==> config.mk <==
export PLATFORM = asap7
export DESIGN_NAME = mips_cpu_mem_access
export DESIGN_NICKNAME = d
export VERILOG_FILES = /design/src/rtl/mips_cpu_pkg.sv /design/src/rtl/mips_cpu_load_align.sv /design/src/rtl/mips_cpu_mem_access.sv
export SDC_FILE = /design/constraint.sdc
export NUM_CORES = 1
export LEC_CHECK = 0
export BUFFER_PORTS_ARGS = -buffer_cell BUFx2_ASAP7_75t_R
export CAP_MARGIN = 5
export CORE_UTILIZATION = 37
export CORNER = BC
export CTS_CLUSTER_SIZE = 28
export DETAILED_ROUTE_END_ITERATION = 10
export GPL_TIMING_DRIVEN = 0
export SLEW_MARGIN = 20
export SYNTH_ARGS = -nofsm -noshare
export SYNTH_HDL_FRONTEND = slang
export SYNTH_SLANG_ARGS = --single-unit
==> constraint.sdc <==
# times in ps, capacitances in fF
create_clock -name clk -period 401 [get_ports clk]
set_input_delay 100.25 -clock clk [delete_from_list [all_inputs] [get_ports clk]]
set_output_delay 100.25 -clock clk [all_outputs]
set_load 10 [all_outputs]
==> src/rtl/mips_cpu_pkg.sv <==
// Shared opcode map, load/store FSM states and store-lane helpers
// for the MIPS CPU slice.
package mips_cpu_pkg;

  localparam logic [5:0] OP_SPECIAL = 6'h00;
  localparam logic [5:0] OP_REGIMM  = 6'h01;
  localparam logic [5:0] OP_J       = 6'h02;
  localparam logic [5:0] OP_JAL     = 6'h03;
  localparam logic [5:0] OP_BEQ     = 6'h04;
  localparam logic [5:0] OP_BNE     = 6'h05;
  localparam logic [5:0] OP_BLEZ    = 6'h06;
  localparam logic [5:0] OP_BGTZ    = 6'h07;
  localparam logic [5:0] OP_ADDIU   = 6'h09;
  localparam logic [5:0] OP_SLTI    = 6'h0A;
  localparam logic [5:0] OP_SLTIU   = 6'h0B;
  localparam logic [5:0] OP_ANDI    = 6'h0C;
  localparam logic [5:0] OP_ORI     = 6'h0D;
  localparam logic [5:0] OP_XORI    = 6'h0E;
  localparam logic [5:0] OP_LUI     = 6'h0F;
  localparam logic [5:0] OP_LB      = 6'h20;
  localparam logic [5:0] OP_LH      = 6'h21;
  localparam logic [5:0] OP_LWL     = 6'h22;
  localparam logic [5:0] OP_LW      = 6'h23;
  localparam logic [5:0] OP_LBU     = 6'h24;
  localparam logic [5:0] OP_LHU     = 6'h25;
  localparam logic [5:0] OP_LWR     = 6'h26;
  localparam logic [5:0] OP_SB      = 6'h28;
  localparam logic [5:0] OP_SH      = 6'h29;
  localparam logic [5:0] OP_SW      = 6'h2B;

  typedef enum logic [1:0] {IDLE, ACCESS, DONE} state_t;

  function automatic logic is_load_op(input logic [5:0] op);
    case (op)
      OP_LB, OP_LH, OP_LWL, OP_LW, OP_LBU, OP_LHU, OP_LWR: return 1'b1;
      default: return 1'b0;
    endcase
  endfunction

  function automatic logic is_mem_op(input logic [5:0] op);
    case (op)
      OP_SB, OP_SH, OP_SW: return 1'b1;
      default: return is_load_op(op);
    endcase
  endfunction

  function automatic logic is_misaligned(input logic [5:0] op, input logic [1:0] k);
    case (op)
      OP_LW, OP_SW:         return (k != 2'd0);
      OP_LH, OP_LHU, OP_SH: return k[0];
      default:              return 1'b0;
    endcase
  endfunction

  // Loads always fetch the whole word; lane extraction happens on return.
  function automatic logic [3:0] store_be(input logic [5:0] op, input logic [1:0] k);
    case (op)
      OP_SB:   return 4'b0001 << k;
      OP_SH:   return 4'b0011 << k;
      default: return 4'b1111;
    endcase
  endfunction

  function automatic logic [31:0] store_wd(input logic [5:0] op, input logic [31:0] rt);
    case (op)
      OP_SB:   return {4{rt[7:0]}};
      OP_SH:   return {2{rt[15:0]}};
      default: return rt;
    endcase
  endfunction

endpackage

==> src/rtl/mips_cpu_load_align.sv <==
// Load return path: lane select, sign/zero extension and LWL/LWR merge
// of the bus word with the old rt value.
module mips_cpu_load_align
  import mips_cpu_pkg::*;
(
  input  logic [31:0] readdata,
  input  logic [1:0]  k,
  input  logic [5:0]  opcode,
  input  logic [31:0] rt,
  output logic [31:0] load_data
);

  logic [7:0]  sel_byte;
  logic [15:0] sel_half;
  logic [31:0] lwl_mask;
  logic [31:0] lwr_mask;

  always_comb begin
    sel_byte = readdata[{k, 3'b000} +: 8];
    sel_half = readdata[{k[1], 4'b0000} +: 16];

    // LWL keeps the low (3-k) bytes of rt, LWR keeps the high k bytes.
    case (k)
      2'd0:    begin lwl_mask = 32'h00FF_FFFF; lwr_mask = 32'h0000_0000; end
      2'd1:    begin lwl_mask = 32'h0000_FFFF; lwr_mask = 32'hFF00_0000; end
      2'd2:    begin lwl_mask = 32'h0000_00FF; lwr_mask = 32'hFFFF_0000; end
      default: begin lwl_mask = 32'h0000_0000; lwr_mask = 32'hFFFF_FF00; end
    endcase

    load_data = readdata;
    case (opcode)
      OP_LB:   load_data = {{24{sel_byte[7]}}, sel_byte};
      OP_LBU:  load_data = {24'h00_0000, sel_byte};
      OP_LH:   load_data = {{16{sel_half[15]}}, sel_half};
      OP_LHU:  load_data = {16'h0000, sel_half};
      OP_LWL:  load_data = (readdata << {~k, 3'b000}) | (rt & lwl_mask);
      OP_LWR:  load_data = (readdata >> {k, 3'b000}) | (rt & lwr_mask);
      default: load_data = readdata;
    endcase
  end

endmodule

==> src/rtl/mips_cpu_mem_access.sv <==
// Load/store stage: runs one Avalon-MM data transaction per start pulse
// and returns the extended/merged load result for writeback.
module mips_cpu_mem_access
  import mips_cpu_pkg::*;
#(
  parameter int unsigned WAIT_TIMEOUT = 0
) (
  input  logic        clk,
  input  logic        reset,
  input  logic        start,
  input  logic [5:0]  opcode,
  input  logic [31:0] eff_addr,
  input  logic [31:0] rt_content,
  output logic        busy,
  output logic        done,
  output logic        fault,
  output logic [31:0] load_data,
  output logic [31:0] address,
  output logic        read,
  output logic        write,
  output logic [3:0]  byteenable,
  output logic [31:0] writedata,
  input  logic        waitrequest,
  input  logic [31:0] readdata
);

  state_t      state, state_nxt;
  logic [5:0]  op_q;
  logic [1:0]  k_q;
  logic [31:0] rt_q;
  logic [31:0] wait_cnt;
  logic [31:0] aligned;
  logic        timeout_hit;
  logic        req_ok;

  mips_cpu_load_align u_align (
    .readdata  (readdata),
    .k         (k_q),
    .opcode    (op_q),
    .rt        (rt_q),
    .load_data (aligned)
  );

  assign busy        = (state != IDLE);
  assign done        = (state == DONE);
  assign req_ok      = is_mem_op(opcode) && !is_misaligned(opcode, eff_addr[1:0]);
  assign timeout_hit = (WAIT_TIMEOUT != 0) && waitrequest &&
                       (wait_cnt == WAIT_TIMEOUT - 1);

  always_ff @(posedge clk or posedge reset) begin
    if (reset) state <= IDLE;
    else       state <= state_nxt;
  end

  always_comb begin
    state_nxt = state;
    case (state)
      IDLE:    if (start) state_nxt = req_ok ? ACCESS : DONE;
      ACCESS:  if (!waitrequest || timeout_hit) state_nxt = DONE;
      DONE:    state_nxt = IDLE;
      default: state_nxt = IDLE;
    endcase
  end

  always_ff @(posedge clk or posedge reset) begin
    if (reset) begin
      op_q       <= '0;
      k_q        <= '0;
      rt_q       <= '0;
      wait_cnt   <= '0;
      fault      <= 1'b0;
      load_data  <= '0;
      address    <= '0;
      read       <= 1'b0;
      write      <= 1'b0;
      byteenable <= '0;
      writedata  <= '0;
    end else begin
      case (state)
        IDLE: if (start) begin
          op_q     <= opcode;
          k_q      <= eff_addr[1:0];
          rt_q     <= rt_content;
          wait_cnt <= '0;
          fault    <= is_misaligned(opcode, eff_addr[1:0]);
          if (!is_mem_op(opcode)) begin
            load_data <= '0;
          end else if (req_ok) begin
            address    <= {eff_addr[31:2], 2'b00};
            read       <= is_load_op(opcode);
            write      <= !is_load_op(opcode);
            byteenable <= store_be(opcode, eff_addr[1:0]);
            writedata  <= store_wd(opcode, rt_content);
          end
        end
        ACCESS: begin
          if (!waitrequest) begin
            read  <= 1'b0;
            write <= 1'b0;
            if (is_load_op(op_q)) load_data <= aligned;
          end else if (timeout_hit) begin
            read  <= 1'b0;
            write <= 1'b0;
            fault <= 1'b1;
          end else begin
            wait_cnt <= wait_cnt + 32'd1;
          end
        end
        default: ;
      endcase
    end
  end

endmodule

==> asap7_excerpts/config.mk <==
# Excerpt of asap7/config.mk
# A value set with ?= is a default, which the design's own settings replace.
export DONT_USE_CELLS          = *x1p*_ASAP7* *xp*_ASAP7*
export DONT_USE_CELLS          += SDF* ICG*
export IO_PLACER_H             ?= M4
export IO_PLACER_V             ?= M5
export PLACE_DENSITY ?= 0.60
export MIN_ROUTING_LAYER       ?= M2
export MIN_CLK_ROUTING_LAYER   ?= M4
export MAX_ROUTING_LAYER       ?= M7
==> asap7_excerpts/tech.lef <==
# Excerpt of asap7/lef/asap7_tech_1x_201209.lef
LAYER M2
  TYPE ROUTING ;
  DIRECTION HORIZONTAL ;
  WIDTH 0.018 ;
  PITCH 0.045 0.036 ;
END M2
LAYER M3
  TYPE ROUTING ;
  DIRECTION VERTICAL ;
  PITCH 0.036 ;
  WIDTH 0.018 ;
END M3
LAYER M4
  TYPE ROUTING ;
  DIRECTION HORIZONTAL ;
  PITCH 0.048 ;
  WIDTH 0.024 ;
END M4
LAYER M5
  TYPE ROUTING ;
  DIRECTION VERTICAL ;
  PITCH 0.048 ;
  WIDTH 0.024 ;
END M5
LAYER M6
  TYPE ROUTING ;
  DIRECTION HORIZONTAL ;
  PITCH 0.064 ;
  WIDTH 0.032 ;
END M6
LAYER M7
  TYPE ROUTING ;
  DIRECTION VERTICAL ;
  PITCH 0.064 ;
  WIDTH 0.032 ;
  TYPE ROUTING ;
  DIRECTION VERTICAL ;
END M7
# Excerpt of asap7/lef/asap7sc7p5t_28_R_1x_220121a.lef
SITE asap7sc7p5t
  CLASS CORE ;
  SIZE 0.054 BY 0.270 ;
END asap7sc7p5t
==> asap7_excerpts/setRC.tcl <==
# Excerpt of asap7/setRC.tcl
# kohm/um and fF/um, for estimates until the routed wires are extracted.
set_layer_rc -layer M2 -resistance 4.62311E-02 -capacitance 1.84542E-01
set_layer_rc -layer M3 -resistance 3.63251E-02 -capacitance 1.53955E-01
set_layer_rc -layer M4 -resistance 2.03083E-02 -capacitance 1.89434E-01
set_layer_rc -layer M5 -resistance 1.93005E-02 -capacitance 1.71593E-01
set_layer_rc -layer M6 -resistance 1.18619E-02 -capacitance 1.76146E-01
set_layer_rc -layer M7 -resistance 1.25311E-02 -capacitance 1.47030E-01
set_wire_rc -signal -resistance 3.23151E-02 -capacitance 1.73323E-01
set_wire_rc -clock -resistance 5.13971E-02 -capacitance 1.44549E-01
==> asap7_excerpts/cells.lib <==
/* Parts of the Liberty data used for synthesis and timing (excerpt, values as in the source). It
   holds, for a selection of cell families, the type with the most instances after synthesis of run
   1. It also covers part of the worst setup path after synthesis of run 1. Some of that path's arcs
   have their delay table, with only the index points near the path's slews and loads. Of an arc's
   conditions, only those that set its delay on the path are kept. Further tables are examples, with
   their first few index points only. Units and nominal conditions, the same in each file, are given
   once. Other cells, attributes and tables are omitted. */
/* asap7/lib/NLDM/asap7sc7p5t_AO_RVT_FF_nldm_211120.lib.gz */
library (asap7sc7p5t_AO_RVT_FF_nldm_211120) {
  delay_model : table_lookup;
  capacitive_load_unit (1,ff);
  leakage_power_unit : "1pW";
  time_unit : "1ps";
  voltage_unit : "1V";
  nom_temperature : 0;
  nom_voltage : 0.77;
  operating_conditions (PVT_0P77V_0C) {
    process : 1;
    temperature : 0;
    voltage : 0.77;
  }
  lu_table_template (delay_template_7x7_x1) {
    variable_1 : input_net_transition;
    variable_2 : total_output_net_capacitance;
  }
  cell (AOI21x1_ASAP7_75t_R) {
    area : 0.11664;
    pin (Y) {
      direction : output;
      function : "(!A1 * !B) + (!A2 * !B)";
      timing () {
        related_pin : "B";
        timing_sense : negative_unate;
        timing_type : combinational;
        when : "(A1 * !A2)";
        cell_rise (delay_template_7x7_x1) {
          index_1 ("10, 20");
          index_2 ("0.36, 0.72, 1.44");
          values ( \
            "8.05003, 9.04459, 10.9626", \
            "10.1169, 11.4443, 13.8547" \
          );
        }
      }
    }
    pin (A1) {
      direction : input;
      capacitance : 1.23979;
    }
    pin (A2) {
      direction : input;
      capacitance : 1.08977;
    }
    pin (B) {
      direction : input;
      capacitance : 1.24162;
    }
  }
}
/* asap7/lib/NLDM/asap7sc7p5t_INVBUF_RVT_FF_nldm_220122.lib.gz */
library (asap7sc7p5t_INVBUF_RVT_FF_nldm_211120) {
  lu_table_template (delay_template_7x7_x1) {
    variable_1 : input_net_transition;
    variable_2 : total_output_net_capacitance;
  }
  cell (BUFx3_ASAP7_75t_R) {
    area : 0.08748;
    pin (Y) {
      direction : output;
      function : "A";
      timing () {
        related_pin : "A";
        timing_sense : positive_unate;
        timing_type : combinational;
        cell_fall (delay_template_7x7_x1) {
          index_1 ("5, 10");
          index_2 ("2.88, 5.76");
          values ( \
            "13.7857, 16.5021", \
            "15.4008, 18.1104" \
          );
        }
      }
    }
    pin (A) {
      direction : input;
      capacitance : 0.693513;
    }
  }
  cell (INVx1_ASAP7_75t_R) {
    area : 0.04374;
    leakage_power () {
      value : 32.6162;
    }
    pin (Y) {
      direction : output;
      function : "!A";
      timing () {
        related_pin : "A";
        timing_sense : negative_unate;
        timing_type : combinational;
        cell_fall (delay_template_7x7_x1) {
          index_1 ("5, 10, 20");
          index_2 ("1.44, 2.88");
          values ( \
            "6.37879, 9.72935", \
            "7.93671, 11.3697", \
            "10.1602, 14.3589" \
          );
        }
      }
    }
    pin (A) {
      direction : input;
      capacitance : 0.683716;
    }
  }
}
/* asap7/lib/NLDM/asap7sc7p5t_SIMPLE_RVT_FF_nldm_211120.lib.gz */
library (asap7sc7p5t_SIMPLE_RVT_FF_nldm_250407) {
  lu_table_template (delay_template_7x7) {
    variable_1 : input_net_transition;
    variable_2 : total_output_net_capacitance;
  }
  power_lut_template (power_template_7x7) {
    variable_1 : input_transition_time;
    variable_2 : total_output_net_capacitance;
  }
  cell (NAND2x1_ASAP7_75t_R) {
    area : 0.08748;
    cell_leakage_power : 73.0228;
    leakage_power () {
      value : 73.0228;
    }
    pin (Y) {
      direction : output;
      function : "(!A) + (!B)";
      internal_power () {
        related_pin : "B";
        rise_power (power_template_7x7) {
          index_1 ("5, 10, 20");
          index_2 ("0.72, 1.44");
          values ( \
            "0.258992, 0.283162", \
            "0.236216, 0.257186", \
            "0.228164, 0.240709" \
          );
        }
      }
    }
    pin (A) {
      direction : input;
      capacitance : 1.07898;
    }
    pin (B) {
      direction : input;
      capacitance : 1.08055;
    }
  }
  cell (OR2x2_ASAP7_75t_R) {
    area : 0.08748;
    pin (Y) {
      direction : output;
      function : "(A) + (B)";
      timing () {
        related_pin : "A";
        timing_sense : positive_unate;
        timing_type : combinational;
        cell_fall (delay_template_7x7) {
          index_1 ("10, 20, 40");
          index_2 ("1.44, 2.88");
          values ( \
            "17.8061, 20.2612", \
            "20.041, 22.4971", \
            "23.4809, 26.0188" \
          );
        }
      }
    }
    pin (A) {
      direction : input;
      capacitance : 0.574119;
    }
    pin (B) {
      direction : input;
      capacitance : 0.572042;
    }
  }
}
/* asap7/lib/NLDM/asap7sc7p5t_SEQ_RVT_FF_nldm_220123.lib */
library (asap7sc7p5t_SEQ_RVT_FF_nldm_220123) {
  power_lut_template (passive_power_template_7x1) {
    variable_1 : input_transition_time;
  }
  cell (DFFASRHQNx1_ASAP7_75t_R) {
    area : 0.37908;
    leakage_power () {
      value : 190.671;
    }
    pin (QN) {
      direction : output;
      function : "IQN";
    }
    pin (CLK) {
      direction : input;
      capacitance : 0.503152;
      internal_power () {
        when : "(!D * !RESETN * !SETN * !QN)";
        rise_power (passive_power_template_7x1) {
          index_1 ("5, 10");
          values ( \
            "0.3345, 0.32966" \
          );
        }
      }
    }
    pin (D) {
      direction : input;
      capacitance : 0.623429;
    }
    pin (RESETN) {
      direction : input;
      capacitance : 0.802909;
    }
    pin (SETN) {
      direction : input;
      capacitance : 1.16446;
    }
    ff (IQN,IQNN) {
      clear : "!SETN";
      clocked_on : "CLK";
      next_state : "!D";
      preset : "!RESETN";
    }
  }
}
Word level (Yosys, flattened, before mapping)
Cells that the tools add are included.
- register bits: 143
- bits in latches: 0
- RAM bits: 0
- memory bits (read-only): 0
- input bits: 106
- output and inout bits: 105
- memories kept: 0
- add/subtract/negate cells: 0
- $mul: 0
- div/mod/pow operators: 0
- order comparisons: 0
- eq/ne operators: 27
- shifts and indexed selects: 6
- multiplexer cells: 32
- bitwise logic cells: 5
- reduce and logical (&&, ||, !) cells: 18
- operators by type and width (operator ; number):
    32-bit case mux with 6 select lines ; 1
    32-bit two-way mux ; 4
    32-bit case mux with 2 select lines ; 2
    6-bit == test, second input constant ; 17
    32-bit case mux with 3 select lines ; 1
    24-bit case mux with 3 select lines ; 1
    32-bit OR ; 2
    32-bit by 24-bit AND with 32-bit output ; 1
    32-bit AND ; 1
    32-bit by 6-bit indexed part select with 16-bit output ; 1
    32-bit by 6-bit indexed part select with 8-bit output ; 1
    32-bit by 5-bit left shift with 32-bit output ; 1
    32-bit by 5-bit right shift with 32-bit output ; 1
    1-bit two-way mux ; 15
    7-bit OR reduction ; 2
    2-bit != test, second input constant ; 6
    5-bit AND reduction ; 2
    4-bit case mux with 2 select lines ; 1
    2-bit two-way mux ; 3
    1-bit case mux with 2 select lines ; 3
    2-bit nonzero test ; 3
    3-bit OR reduction ; 2
    2-bit by 1-bit == test with 1-bit output, second input constant ; 2
    2-bit == test, second input constant ; 2
    other kinds (10) ; 13

Depth between registers and ports, before layout
Gate-level depths: netlist of run 1.
- word-level depth: 14
- depth in mapped cells: 10

By module
Synthesis of run 1 repeated with hierarchy kept, for this count alone.
- cell total of the unflattened synthesis: 1058
- area total of the unflattened synthesis: 132.255 sq um
- by module, submodules not included (module ; instances ; cells each ; area each (sq um) ; seq. area each (sq um)):
    mips_cpu_mem_access ; 1 ; 722 ; 100.733 ; 54.208
    mips_cpu_load_align ; 1 ; 336 ; 31.522 ; 0.000

Least setup slack after synthesis of run 1
Ideal clock, no wire load.
- path type: input port to flip-flop
- start point: input opcode[5]
- end point: register writedata[18]
- setup time: 15.1 ps
- data arrival time: 258.3 ps
- data required time: 385.9 ps
- slack: 127.6 ps
- stages on the path: 8
- path buffers: 3
- path through: INVx1 OR2x2 OR4x1 BUFx3 BUFx2 BUFx2 OA211x2 AOI21x1
- word-level cells in the longest chain between the ends: 7
- ends and longest elaborated chain (item ; line ; source):
    from (decl) ; mips_cpu_mem_access.sv:11 ; input logic [5:0] opcode,
    6-bit == test (on tied branches) ; mips_cpu_pkg.sv:34, mips_cpu_pkg.sv:48 ;
    7-bit OR reduction ; mips_cpu_pkg.sv:34 ; case (op)
    1-bit two-way mux ; mips_cpu_pkg.sv:34 ;
    1-bit two-way mux ; mips_cpu_pkg.sv:41 ; case (op)
    1-bit two-way mux ; mips_cpu_mem_access.sv:80 ; IDLE: if (start) begin
    1-bit two-way mux ; mips_cpu_mem_access.sv:79 ; case (state)
    4-bit AND reduction (no source line) ; n/a ;
    to (signal assigned) ; mips_cpu_mem_access.sv:93 ; writedata <= store_wd(opcode, rt_content);
    to (decl) ; mips_cpu_mem_access.sv:22 ; output logic [31:0] writedata,
Several ways; a longest one is shown, not always the timed one. The select of a mux whose other input is x is not followed.
A chain may end at the register's enable or synchronous reset.

Final worst setup path of run 1
- start point: register state[1]
- end point: output done
- word-level cells in the longest chain between the ends: 1
- ends and longest elaborated chain (item ; line ; source):
    from (decl) ; mips_cpu_mem_access.sv:27 ; state_t state, state_nxt;
    from (signal assigned) ; mips_cpu_mem_access.sv:52 ; else state <= state_nxt;
    2-bit == test ; mips_cpu_mem_access.sv:45 ; assign done = (state == DONE);
    to (decl) ; mips_cpu_mem_access.sv:15 ; output logic done,
Every way passes these cells.

The excerpt's cells in the synthesized netlist of run 1
- cells by type (library cell ; number ; area (sq um)):
    INVx1 ; 150 ; 6.561
    DFFASRHQNx1 ; 143 ; 54.208
    NAND2x1 ; 113 ; 9.885
    AOI21x1 ; 48 ; 5.599
    OR2x2 ; 20 ; 1.750
    BUFx3 ; 10 ; 0.875
    types not in the excerpt (26) ; 511 ; 52.430
    total ; 995 ; 131.307

Slew, load and delay along the worst setup path after synthesis of run 1
Ideal clock, no wire load.
- path type: input port to flip-flop
- input arrival: 100.2 ps
- arcs (library cell ; arc ; edges ; input slew (ps) ; fanout ; load (fF) ; cell delay (ps) ; output arrival (ps)):
    INVx1 ; A -> Y ; rise -> fall ; 0.0 ; 4 ; 2.84 ; 8.0 ; 108.2
    OR2x2 ; A -> Y ; fall -> fall ; 14.6 ; 3 ; 1.78 ; 19.4 ; 127.7
    OR4x1 ; D -> Y ; fall -> fall ; 8.9 ; 1 ; 0.69 ; 26.0 ; 153.6
    BUFx3 ; A -> Y ; fall -> fall ; 9.8 ; 9 ; 5.68 ; 18.0 ; 171.6
    BUFx2 ; A -> Y ; fall -> fall ; 12.6 ; 10 ; 9.39 ; 26.2 ; 197.8
    BUFx2 ; A -> Y ; fall -> fall ; 26.0 ; 10 ; 5.91 ; 25.9 ; 223.7
    OA211x2 ; A2 -> Y ; fall -> fall ; 18.0 ; 1 ; 1.24 ; 25.6 ; 249.3
    AOI21x1 ; B -> Y ; fall -> rise ; 10.8 ; 1 ; 0.62 ; 9.0 ; 258.3
- data arrival time: 258.3 ps
- data required time: 385.9 ps
- slack: 127.6 ps

==> impl_metrics.csv, run 1 <==
group,metric,value,unit
run_status,status,"completed",
cells_and_area,nNetsFinal,1474,
routing,avgRoutedWirePerCell,2.54,um
global_routing,grt_max_degree,47,
worst_setup_path,cp.arrival,175,ps
routing,ant_nets,0,
cells_and_area,drive_above_1_share,0.397,
sta,fin_hold_ws,39.3,ps
clock_tree,holdBufCountCts,0,
clock_tree,postCtsSetupBuffers,0,
worst_setup_path,cp_top_family,"buffers and inverters",
sta,relSlewSlack,0.634,
cells_and_area,postLayoutCellArea,164,um^2
pwr,p_clk_frac,0.158,
routing,drcViolationCount,0,
die,die_area,434,um^2
pwr,p_sw,1.63,mW
place,post-dp-hpwl,3010,um
pwr,swShare,0.466,
yosys,async_reset_ff_frac,1.00,
clock_tree,cts_buffers,17,
worst_setup_path,r2r_start,"op_q[1]",
yosys,synth_cell_type_count,32,
worst_setup_path,path_buf_inv,3,
clock_tree,clk_latency,65,ps
routing,wl_m4,476,um
yosys,syn_area_per_cell,0.132,um^2
worst_setup_path,crit_path_start,"state[1]",
yosys,syn_area,131,um^2
pwr,power,3.50,mW
yosys,yosysTopAreaCell,"DFFASRHQNx1",
yosys,ys_seq_area_frac,0.413,
cells_and_area,fill_cells,1967,
worst_setup_path,worstPathCellList,"BUFx4f > INVx1 > AND2x2 > BUFx2",
worst_setup_path,worst_setup_path_end_kind,"output pin",
yosys,ys.flop_type,"DFFASRHQNx1",
clock_tree,cts-root-buf,"BUFx4",
place,io_buffers,208,
clock_tree,cts_tree,"built",
sta,hold_violations,0,
worst_setup_path,critPathMaxStageDelay,41,ps
run,maxCapViolations,0,
die,ios,211,
yosys,synthTopCellsByCount,"INVx1, DFFASRHQNx1, NAND2x1",
worst_setup_path,required,301,ps
worst_setup_path,r2r_setup_slack,142,ps
pwr,power_density,21300,nW/um^2
cells_and_area,multi_input_area,63.8,um^2
worst_setup_path,endpoint,"done",
global_routing,grt_pass1_wl,5670,um
place,place_area,158,um^2
routing,drt_pass1_iterations,4,
worst_setup_path,start_kind,"flip-flop",
worst_setup_path,crit_fanout,7,
pwr,p_int,1.87,mW
min_path,worstHoldPathType,"reg2reg",
sta,fin_skew,4.56,ps
global_routing,grt_pass1_vias,9855,
sta,max_freq,3630,MHz
clock_tree,path_clk_slew,13,ps
yosys,synth_most_common_cell,"INVx1",
sta,worst_pin_slew,117,ps
die,die_h,20.8,um
routing,wl_m2,1500,um
routing,drt-total-wl,3860,um
die,rows,69,
routing,drt_iter0_markers,297,
cells_and_area,seq_area,54.2,um^2
pwr,p_leak,85.7,nW
place,routabilityCongestion,0.593,
worst_setup_path,slowest_stage,"DFFASRHQNx1",
cells_and_area,synthToLayoutAreaGrowth,24.9,%
pwr,comb_power_share,0.563,
global_routing,track_usage,0.107,
sta,period_share,0.687,
sta,rsz0062_at_grt,"false",
die,start_util,0.375,
sta,fin_crit,276,ps
clock_tree,cts_max_level,4,
yosys,synthCells,995,
routing,num_vias,11100,
pwr,seq_power_share,0.279,
die,dieWidth,20.8,um
worst_setup_path,crit_cells,4,
clock_tree,clock_path_buffers,2,
clock_tree,ctsResizeCount,0,
cells_and_area,antenna_cells,0,
sta,setup_viol,0,
yosys,synthTopCellsByArea,"DFFASRHQNx1, OA21x2, NAND2x1",
sta,tns,0,ps
clock_tree,numClockSinks,143,
worst_setup_path,worstRegToRegCells,6,
global_routing,overflow,0,
pwr,peakVddDrop,5.75,mV
routing,m3_length,1720,um
sta,slew_violations,0,
yosys,yosys.area.top_type_share,0.413,
cells_and_area,post-route-util,0.468,
yosys,ys_warn_count,1,
die,core,350,um^2
yosys,synth_seq_cells,143,
worst_setup_path,worstSetupPathType,"reg2out",
routing,routed_via_density,7.31,
worst_setup_path,rr_endpoint,"load_data[19]",
-- sequential cells by signal, summed over array words and instances, names as in the netlist --
| register | flops |
|---|---|
| read | 1 |
| writedata | 32 |
| k_q | 2 |
| address | 30 |
| op_q | 6 |
| rt_q | 32 |
| state | 2 |
| write | 1 |
| load_data | 32 |
| fault | 1 |
| byteenable | 4 |
-- final cells by class --
| cell class | instances | area share |
|---|---|---|
| buffer | 81 | 0.0405 |
| clock buffer | 19 | 0.0230 |
| clock inverter | 13 | 0.0149 |
| inverter | 150 | 0.0402 |
| multi-input combinational | 619 | 0.389 |
| sequential | 143 | 0.331 |
| tap | 138 | 0.0245 |
| tie | 145 | 0.0387 |
| timing repair buffer | 211 | 0.0983 |
-- placed cells by master (no fill, tap or decap), types with 29 or more instances in the layout --
cell type    Yosys  routed
DFFASRHQNx1    143     143
TIEHIx1          1     143
BUFx2           65     273
OA21x2          99      99
AO221x1         29      29
AO21x1          89      89
NAND2x1        113     113
AND2x2          33      33
INVx1          150     149
AOI21x1         48      48
OA211x2         65      65
-- power groups by stage --
stage                     Sequential [mW]  Combinational [mW]  Clock (mW)
final                               0.977                1.97       0.551
after global routing                0.989                2.03       0.575
after CTS                           0.976                1.97       0.557
after detailed placement            0.988                1.96           0
after global placement              0.995                1.95           0
after floorplan                     0.967                1.62           0
-- per-layer routing --
layer	part of all wire	vias up	GRT usage
M7	0.00078	-	0.000909
M4	0.12	133	0.0409
M1	-	4017	-
M6	0	2	0
M3	0.45	841	0.196
M2	0.39	6110	0.256
M5	0.040	2	0.0331
-- worst min path at each step --
stage,cells after the start,to,slack [ps],from
2_1_floorplan,1,read,37,read
3_3_place_gp,1,writedata[24],39,writedata[24]
3_5_place_dp,1,writedata[11],39,writedata[11]
4_1_cts,2,load_data[26],39,reset
5_1_grt,2,load_data[25],39,reset
6_report,1,writedata[28],39,writedata[28]
-- cell families (layout without fill, tap and decap cells) --
group	Yosys count	count (layout)	synth area share
AOI/OAI and AO/OA	384	384	0.326
DFF	143	143	0.413
other	2	145	0.000666
and+or+nand+nor	235	235	0.160
buffers and inverters	231	474	0.100
-- per-stage QoR --
stage	worst slack [ps]	cells
after global placement	-69.2	1484
after detailed placement	90.4	1487
after floorplan	33.5	1138
final	125	1519
after CTS	123	1519
after global routing	116	1519
No activity file was read; power rests on OpenSTA's default activity.
==> inputs of run 2 (changes only) <==
==> constraint.sdc (replaced) <==
# times in ps, capacitances in fF
create_clock -name clk -period 230 [get_ports clk]
set_input_delay 57.5 -clock clk [delete_from_list [all_inputs] [get_ports clk]]
set_output_delay 57.5 -clock clk [all_outputs]
set_load 10 [all_outputs]
==> run 2 against run 1 <==
  * Critical path depth grew 3
  * Critical path type is now reg2reg
  * Sequential cell count did not move
  * Non-clock buffer count increased by 5
  * Worst setup slack got worse by 120 ps
  * Sequential power grew 75%
  * Combinational power is 76% higher
==> impl_metrics.csv, run 2 (synthesis gave the netlist of run 1 again) <==
group,metric,value,unit
cells_and_area,drive_above_1_share,0.401,
die,dieWidth,20.8,um
sta,fin_crit,224,ps
worst_setup_path,worstPathCellList,"NAND2x1 > NOR2x2 > NAND2x2 > BUFx2 > AO21x1 > AO221x1 > AO32x1",
die,rows,69,
clock_tree,numClockSinks,143,
die,die_area,434,um^2
sta,rsz0062_at_grt,"false",
global_routing,grt_max_degree,57,
worst_setup_path,r2r_start,"op_q[3]",
clock_tree,cts_buffers,17,
sta,relSlewSlack,0.587,
cells_and_area,fill_cells,1910,
global_routing,overflow,0,
cells_and_area,mostFrequentLayoutCell,"BUFx2",
routing,ant_nets,0,
worst_setup_path,start_kind,"flip-flop",
clock_tree,clock_path_buffers,2,
pwr,p_leak,87.0,nW
die,start_util,0.375,
die,core,350,um^2
sta,fin_skew,6.02,ps
pwr,power_density,37400,nW/um^2
cells_and_area,antenna_cells,0,
worst_setup_path,critPathMaxStageDelay,56,ps
sta,slew_violations,0,
min_path,hold_start,"eff_addr[15]",
routing,routed_via_density,7.29,
global_routing,grt_pass1_vias,9885,
worst_setup_path,worst_setup_path_end_kind,"flip-flop",
run,maxCapViolations,0,
sta,setup_viol,0,
clock_tree,cts_tree,"built",
cells_and_area,reg.largest.list,"load_data: 32 flops, rt_q: 32 flops, writedata: 32 flops",
worst_setup_path,crit_path_start,"op_q[3]",
clock_tree,cts_max_level,4,
worst_setup_path,crit_fanout,10,
routing,drt_pass1_iterations,4,
worst_setup_path,required,281,ps
routing,drt-total-wl,3830,um
routing,num_vias,11100,
min_path,hold_depth,2,
clock_tree,clk_latency,65,ps
place,routabilityCongestion,0.609,
worst_setup_path,slowest_stage,"DFFASRHQNx1",
place,placedCellCount,1486,
place,post-dp-hpwl,2970,um
clock_tree,cts-root-buf,"BUFx4",
sta,max_freq,4460,MHz
die,die_h,20.8,um
worst_setup_path,cp.arrival,275,ps
clock_tree,path_clk_slew,14,ps
global_routing,track_usage,0.106,
place,io_buffers,208,
sta,hold_violations,0,
cells_and_area,nNetsFinal,1479,
sta,period_share,0.975,
run_status,status,"completed",
die,ios,211,
routing,avgRoutedWirePerCell,2.51,um
pwr,peakVddDrop,8.10,mV
cells_and_area,finalNonFillerCells,1524,
global_routing,grt_pass1_wl,5640,um
routing,drcViolationCount,0,
worst_setup_path,worstSetupPathType,"reg2reg",
routing,drt_iter0_markers,322,
cells_and_area,final_cell_mix,"BUFx2, INVx1, DFFASRHQNx1, TIEHIx1, NAND2x1",
sta,worst_pin_slew,132,ps
cells_and_area,post-route-util,0.471,
cells_and_area,synthToLayoutAreaGrowth,25.5,%
worst_setup_path,worstRegToRegCells,7,
min_path,worstHoldPathType,"in2reg",
==> run 2: timing repair <==
action,in CTS,in global routing
setup endpoints to repair,48,80
pin swaps,1,5
setup buffers,1,6
gates resized for setup,7,8
endpoints found under the hold margin,2,0
hold buffers,1,0
==> run 2: final timing paths <==
path	endpoint	slack, ps
max in group asynchronous	address[6]	94
max	load_data[27]	6
min reg2reg	writedata[28]	40
min	address[15]	6
min in group asynchronous	load_data[26]	10
max reg2reg	load_data[27]	6
==> run 2: metrics by stage <==
| step | setup TNS, ps | hold slack [ps] | cell area [um^2] | total power [mW] | setup slack [ps] |
|---|---|---|---|---|---|
| floorplan | 0 | 37.3 | 138 | 4.50 | 0.587 |
| global placement | -4724 | 39.0 | 157 | 5.13 | -36.2 |
| detailed placement | -2622 | 39.4 | 157 | 5.14 | -36.7 |
| CTS | -0.469 | 4.03 | 164 | 6.14 | -0.469 |
| global route | 0 | 1.88 | 165 | 6.35 | 2.14 |
| finish | 0 | 5.71 | 165 | 6.17 | 5.81 |
==> run 2: per-layer routing <==
layer,wire length [um],vias up,GRT usage
M7,0,-,0
M6,0,0,0
M5,158,0,0.0320
M4,460,140,0.0435
M3,1720,812,0.194
M2,1490,6125,0.252
M1,-,4027,-
==> run 2: layout make-up <==
cell class	count	area, um^2	area share
buffer	79	6.69	0.0406
clock buffer	20	4.07	0.0247
clock inverter	12	2.38	0.0144
inverter	150	6.62	0.0402
multi-input combinational	619	63.9	0.388
sequential	143	54.2	0.329
tap	138	4.02	0.0244
tie	145	6.34	0.0385
timing repair buffer	218	16.6	0.100
==> run 2: report_power, final <==
part / switching, mW / internal [mW] / total (mW)
clock network: 0.451 / 0.544 / 0.995
registers: 0.289 / 1.42 / 1.71
logic: 2.11 / 1.36 / 3.46
total: 2.85 / 3.32 / 6.17
==> run 2: worst max-delay path, delay by kind of cell (launching register included) <==
kind                   cells  cell delay, ps
AND/OR/NAND/NOR            3              70
AO/OA/AOI/OAI              3              53
flip-flops                 1              56
buffers and inverters      1              29
